===== src/rtl/alu_pipe.sv =====
// alu_pipe: two-stage ALU with valid/ready handshake, result flags,
// a per-operation power estimate and saturating usage statistics.
module alu_pipe #(
  parameter int WIDTH = 32,
  parameter int CNT_W = 32
) (
  input  logic             clk,
  input  logic             reset,
  input  logic             inValid,
  output logic             inReady,
  input  logic [WIDTH-1:0] operandA,
  input  logic [WIDTH-1:0] operandB,
  input  logic [3:0]       op,
  output logic             outValid,
  input  logic             outReady,
  output logic [WIDTH-1:0] result,
  output logic             flagZero,
  output logic             flagNeg,
  output logic             flagCarry,
  output logic             flagOverflow,
  output logic             errIllegal,
  input  logic             clearStats,
  output logic [CNT_W-1:0] operationTotal,
  output logic [3:0]       operationMostUsed,
  output logic [7:0]       estimatedPower,
  output logic             operationActive
);

  localparam int SHAMT_W = $clog2(WIDTH);
  localparam int NUM_OPS = 10;
  localparam int MSB     = WIDTH - 1;

  localparam logic [3:0] OP_ADD  = 4'd0;
  localparam logic [3:0] OP_SUB  = 4'd1;
  localparam logic [3:0] OP_AND  = 4'd2;
  localparam logic [3:0] OP_OR   = 4'd3;
  localparam logic [3:0] OP_XOR  = 4'd4;
  localparam logic [3:0] OP_SLT  = 4'd5;
  localparam logic [3:0] OP_SLTU = 4'd6;
  localparam logic [3:0] OP_SLL  = 4'd7;
  localparam logic [3:0] OP_SRL  = 4'd8;
  localparam logic [3:0] OP_SRA  = 4'd9;

  localparam logic [CNT_W-1:0] CNT_MAX = {CNT_W{1'b1}};

  // stage 1: captured operands
  logic             s1_valid;
  logic [WIDTH-1:0] s1_a;
  logic [WIDTH-1:0] s1_b;
  logic [3:0]       s1_op;

  // stage 2: finished result
  logic             s2_valid;
  logic [WIDTH-1:0] s2_res;
  logic             s2_zero;
  logic             s2_neg;
  logic             s2_carry;
  logic             s2_ovf;
  logic             s2_err;
  logic [7:0]       s2_pwr;

  logic s2_adv;
  logic accept;
  logic count_en;

  // ALU outputs computed from stage 1
  logic [WIDTH:0]       add_ext;
  logic [WIDTH-1:0]     sub_res;
  logic [SHAMT_W-1:0]   shamt;
  logic [WIDTH-1:0]     alu_res;
  logic                 alu_carry;
  logic                 alu_ovf;
  logic                 alu_err;
  logic [7:0]           alu_pwr;

  logic [CNT_W-1:0] op_cnt [NUM_OPS];
  logic [CNT_W-1:0] total_cnt;
  logic [3:0]       most_used;
  logic [3:0]       best_op;
  logic [CNT_W-1:0] best_cnt;

  // reset forces inReady low so nothing is taken while the block is held
  assign s2_adv   = !s2_valid || outReady;
  assign inReady  = reset && (!s1_valid || s2_adv);
  assign accept   = inValid && inReady;
  assign count_en = accept && (op < 4'(NUM_OPS));

  // stage 1 register: load on acceptance, empty when its op moves on
  always_ff @(posedge clk or negedge reset) begin
    if (!reset) begin
      s1_valid <= 1'b0;
      s1_a     <= '0;
      s1_b     <= '0;
      s1_op    <= '0;
    end else if (accept) begin
      s1_valid <= 1'b1;
      s1_a     <= operandA;
      s1_b     <= operandB;
      s1_op    <= op;
    end else if (s1_valid && s2_adv) begin
      s1_valid <= 1'b0;
    end
  end

  // ALU datapath, flags source and power lookup for the stage 1 op
  always_comb begin
    add_ext   = {1'b0, s1_a} + {1'b0, s1_b};
    sub_res   = s1_a - s1_b;
    shamt     = s1_b[SHAMT_W-1:0];
    alu_res   = '0;
    alu_carry = 1'b0;
    alu_ovf   = 1'b0;
    alu_err   = 1'b0;
    alu_pwr   = 8'd0;
    case (s1_op)
      OP_ADD: begin
        alu_res   = add_ext[WIDTH-1:0];
        alu_carry = add_ext[WIDTH];
        alu_ovf   = (s1_a[MSB] == s1_b[MSB]) && (add_ext[MSB] != s1_a[MSB]);
        alu_pwr   = 8'd10;
      end
      OP_SUB: begin
        alu_res   = sub_res;
        alu_carry = (s1_a >= s1_b);
        alu_ovf   = (s1_a[MSB] != s1_b[MSB]) && (sub_res[MSB] != s1_a[MSB]);
        alu_pwr   = 8'd12;
      end
      OP_AND: begin
        alu_res = s1_a & s1_b;
        alu_pwr = 8'd8;
      end
      OP_OR: begin
        alu_res = s1_a | s1_b;
        alu_pwr = 8'd8;
      end
      OP_XOR: begin
        alu_res = s1_a ^ s1_b;
        alu_pwr = 8'd9;
      end
      OP_SLT: begin
        alu_res[0] = ($signed(s1_a) < $signed(s1_b));
        alu_pwr    = 8'd12;
      end
      OP_SLTU: begin
        alu_res[0] = (s1_a < s1_b);
        alu_pwr    = 8'd12;
      end
      OP_SLL: begin
        alu_res = s1_a << shamt;
        alu_pwr = 8'd20;
      end
      OP_SRL: begin
        alu_res = s1_a >> shamt;
        alu_pwr = 8'd20;
      end
      OP_SRA: begin
        alu_res = WIDTH'($signed(s1_a) >>> shamt);
        alu_pwr = 8'd22;
      end
      default: begin
        alu_err = 1'b1;
      end
    endcase
  end

  // stage 2 register: refills whenever the output side can advance
  always_ff @(posedge clk or negedge reset) begin
    if (!reset) begin
      s2_valid <= 1'b0;
      s2_res   <= '0;
      s2_zero  <= 1'b0;
      s2_neg   <= 1'b0;
      s2_carry <= 1'b0;
      s2_ovf   <= 1'b0;
      s2_err   <= 1'b0;
      s2_pwr   <= '0;
    end else if (s2_adv) begin
      s2_valid <= s1_valid;
      if (s1_valid) begin
        s2_res   <= alu_res;
        s2_zero  <= (alu_res == '0);
        s2_neg   <= alu_res[MSB];
        s2_carry <= alu_carry;
        s2_ovf   <= alu_ovf;
        s2_err   <= alu_err;
        s2_pwr   <= alu_pwr;
      end
    end
  end

  // saturating usage counters, bumped at the acceptance edge
  always_ff @(posedge clk or negedge reset) begin
    if (!reset) begin
      for (int i = 0; i < NUM_OPS; i++) op_cnt[i] <= '0;
      total_cnt <= '0;
    end else if (clearStats) begin
      for (int i = 0; i < NUM_OPS; i++) op_cnt[i] <= '0;
      total_cnt <= '0;
    end else if (count_en) begin
      for (int i = 0; i < NUM_OPS; i++) begin
        if ((op == 4'(i)) && (op_cnt[i] != CNT_MAX)) op_cnt[i] <= op_cnt[i] + CNT_W'(1);
      end
      if (total_cnt != CNT_MAX) total_cnt <= total_cnt + CNT_W'(1);
    end
  end

  // highest counter wins; strict compare keeps the lowest opcode on ties
  always_comb begin
    best_op  = 4'd0;
    best_cnt = op_cnt[0];
    for (int i = 1; i < NUM_OPS; i++) begin
      if (op_cnt[i] > best_cnt) begin
        best_cnt = op_cnt[i];
        best_op  = 4'(i);
      end
    end
  end

  // most-used register trails the counters by one edge
  always_ff @(posedge clk or negedge reset) begin
    if (!reset)          most_used <= 4'd0;
    else if (clearStats) most_used <= 4'd0;
    else                 most_used <= best_op;
  end

  assign outValid          = s2_valid;
  assign result            = s2_res;
  assign flagZero          = s2_zero;
  assign flagNeg           = s2_neg;
  assign flagCarry         = s2_carry;
  assign flagOverflow      = s2_ovf;
  assign errIllegal        = s2_err;
  assign estimatedPower    = s2_valid ? s2_pwr : 8'd0;
  assign operationTotal    = total_cnt;
  assign operationMostUsed = most_used;
  assign operationActive   = s1_valid || s2_valid;

endmodule


===== config.mk =====
export PLATFORM = asap7
export DESIGN_NAME = alu_pipe
export DESIGN_NICKNAME = d
export VERILOG_FILES = /design/src/rtl/alu_pipe.sv
export SDC_FILE = /design/constraint.sdc
export NUM_CORES = 2
export LEC_CHECK = 0
export CORE_MARGIN = 1
export CORE_UTILIZATION = 50
export CORNER = TC
export DETAILED_ROUTE_END_ITERATION = 10
export DONT_BUFFER_PORTS = 1
export GPL_TIMING_DRIVEN = 0
export PLACE_DENSITY_LB_ADDON = 0.08
export SYNTH_ARGS = -nofsm -noshare
export SYNTH_HDL_FRONTEND = slang
export SYNTH_SLANG_ARGS = --single-unit

===== constraint.sdc =====
# times in ps, capacitances in fF
create_clock -name clk -period 2870 [get_ports clk]
set_clock_uncertainty 20 [all_clocks]
set_input_delay 143.5 -clock clk [delete_from_list [all_inputs] [get_ports clk]]
set_output_delay 143.5 -clock clk [all_outputs]
set_load 2 [all_outputs]

==> qor.csv <==
metric,value,unit
outcome,"complete, no violations",
Setup crit end kind,flop,
vias in the first global route,50201,
"Req. time, crit path",2934,ps
row count,139,
Critical Path Most Common Cell,OR4x1,
Post-DRT Antenna Nets,0,
M2 wire length,7864,µm
Place WS,214.5,ps
Worst EP arrival,2783,ps
CTS tree,built,
Synth warnings,1,
largest net degree at the start of global routing,183,
crit start category,flop,
drt first pass iters,4,
worst skew pair latency,115,ps
DR WL/cell,3.269,µm
Comb power frac,0.722,
Net Sw Frac,0.4748,
setup TNS,0,ps
synth unique cells,55,
Initial Util,0.5022,
Final #Nets,6376,
I/O pin cnt,157,
Post-Syn Area,709.3,µm²
clk sinks,467,
Synth Flop Type,DFFASRHQNx1,
M4 WL,2727,µm
sequential share of power,0.128,
Post-Synthesis Cells,5788,
Layout area overhead,6.633,%
Post-Place Cells,6607,
Leakage,678.3,nW
Hold Path Class,in -> reg,
FF-to-FF path depth,67,
register bit count reported by yosys,467,
clk buf depth,3,
fin cells,6672,
critical path's slowest cell,DFFASRHQNx1,
Post-Syn Area per Cell,0.1225,µm²
Final Cell Area,756.4,µm²
RSZ-0062 raised after global routing,false,
number of DRC markers in iteration 0,1516,
root buffer cell,BUFx8,
Die ar.,1573,µm²
Switching Power,0.5176,mW
drc violations,0,
pwr/cell area,1441,nW/µm²
Chip Width,39.66,µm
WHS Path Cells,1,
Final Cycle Share,0.9477,
Crit path largest cell delay,83,ps
grt total ovfl,0,
placed cell areas,741.2,µm²
"Max FO, Critical Path",10,
actual transition at the worst max-transition pin,262.4,ps
post-synthesis sequential area ratio,0.2496,
layout cell share with drive strength beyond 1,0.3620,
register area,177.0,µm²
global router's overall resource usage,0.1589,
MaxCap Viol Count,0,
"most common cell after layout, fill and taps aside",NAND2x1,
WL M3,10550,µm
RD Place Congestion,0.6785,
"commonest non-fill, non-tap cells in the layout","NAND2x1, INVx1, DFFASRHQNx1, TIEHIx1, BUFx2",
DP HPWL,17310,µm
vias after detailed routing,59611,
fraction of registers with async set or reset after synthesis,1.000,
first-pass GRT wire length,31100,µm
# setup viols final,0,
Critical Setup Path Class,reg -> reg,
Tmin final,2720,ps
via/cell ratio,8.935,
H-Tree Level Count,1,
worst rel slew slack,0.1800,
core area,1413,µm²
Die Y,39.66,µm
PortBufs,0,
filler cell count,8169,
Post-Route WL,21810,µm
worst vdd rail ir drop,0.9699,mV
Final Max Tran Viols,0,
worst setup margin,150.2,ps
P_int,0.5720,mW
area of the multi-input gates,473.8,µm²
Worst-path clk slew,19,ps
CTS Buf Count,31,
fmax,367.7,MHz
count of final hold-check violations,0,
Clock power frac,0.150,
Antenna diodes,0,
[routing by layer]
layer / share of wire / vias to the layer above / global-route usage
M1: - / 21068 / -
M2: 0.36 / 33800 / 0.3785
M3: 0.48 / 4353 / 0.3237
M4: 0.13 / 384 / 0.04269
M5: 0.030 / 6 / 0.03084
M6: 0.00018 / 0 / 0
M7: 0 / - / 0
[path summary, 6_finish.rpt]
kind / slack, ps / startpoint / endpoint
min: 13 / operandA[0] / s1_a[0]$_DFFE_PN0P_
max in group asynchronous: 2478 / reset / op_cnt[300]$_DFFE_PN0P_
min reg2reg: 38 / result[4]$_DFFE_PN0P_ / result[4]$_DFFE_PN0P_
max: 150 / op_cnt[302]$_DFFE_PN0P_ / operationMostUsed[1]$_DFF_PN0_
min in group asynchronous: 24 / reset / op_cnt[40]$_DFFE_PN0P_
max reg2reg: 150 / op_cnt[302]$_DFFE_PN0P_ / operationMostUsed[1]$_DFF_PN0_
[power groups by stage]
stage / Clock (mW) / Sequential [mW] / Combinational, mW
global placement: 0 / 0.143 / 0.764
floorplan: 0 / 0.142 / 0.664
detailed placement: 0 / 0.143 / 0.772
global route: 0.171 / 0.140 / 0.809
finish: 0.163 / 0.140 / 0.787
CTS: 0.165 / 0.140 / 0.773
[through the flow]
step           power [mW]  utilization  hold slack (ps)
2_1_floorplan      0.8057            -            34.76
3_3_place_gp       0.9072       0.5238            37.43
3_5_place_dp       0.9150       0.5248            38.60
4_1_cts             1.078       0.5342           0.3484
5_1_grt             1.121       0.5355            5.401
6_report            1.090       0.5355            13.47
[timing repair]
item | CTS | global route
hold buffers | 3 | 1
gates resized for setup | 0 | 0
setup buffers | 0 | 0
hold endpoints to repair | 10 | 13
[state kept, by name (all words and copies together), names as in the netlist]
name and flops:
operationMostUsed 4, s2_pwr 5, result 32, operationTotal 32
errIllegal 1, outValid 1, s1_op 4, flagZero 1
s1_valid 1, flagCarry 1, flagOverflow 1, s1_b 32
op_cnt 320, s1_a 32
[final cells by class]
cell class | instances | area share
multi-input combinational | 4368 | 0.6264
sequential | 467 | 0.2341
inverter | 467 | 0.02701
clock inverter | 21 | 0.003489
clock buffer | 36 | 0.01380
tie | 470 | 0.02718
buffer | 484 | 0.05025
timing repair buffer | 11 | 0.004434
tap | 348 | 0.01342
[synthesized netlist by cell type (116+ instances only)]
cell,instances,share of area
OR2x2,214,0.026
AND2x2,350,0.043
AO21x1,416,0.051
OA211x2,216,0.036
DFFASRHQNx1,467,0.25
INVx1,467,0.029
BUFx2,413,0.042
OAI21x1,145,0.024
XNOR2x2,241,0.054
MAJx2,166,0.031
OR4x1,145,0.021
OA21x2,323,0.046
OR3x1,316,0.039
NAND2x1,496,0.061
NOR2x1,116,0.014
AND3x1,389,0.048
[critical path, delay by kind of cell, from the launching register on]
kind	cells	cell delay (ps)
xor+xnor	4	173
buf+inv	11	415
compound gates	20	693
flops	1	83
simple gates	32	1259
[logic make-up after synthesis]
logic type / after synthesis / synth area share
AND/OR/NAND/NOR: 2273 / 0.2959
AO/OA/AOI/OAI: 1609 / 0.2687
buffers and inverters: 951 / 0.08238
flip-flops: 467 / 0.2496
XOR/XNOR: 317 / 0.07174
adder cells (fa/ha/maj): 169 / 0.03157
other: 2 / 0.0001233
Power figures use the tool's default switching activity.
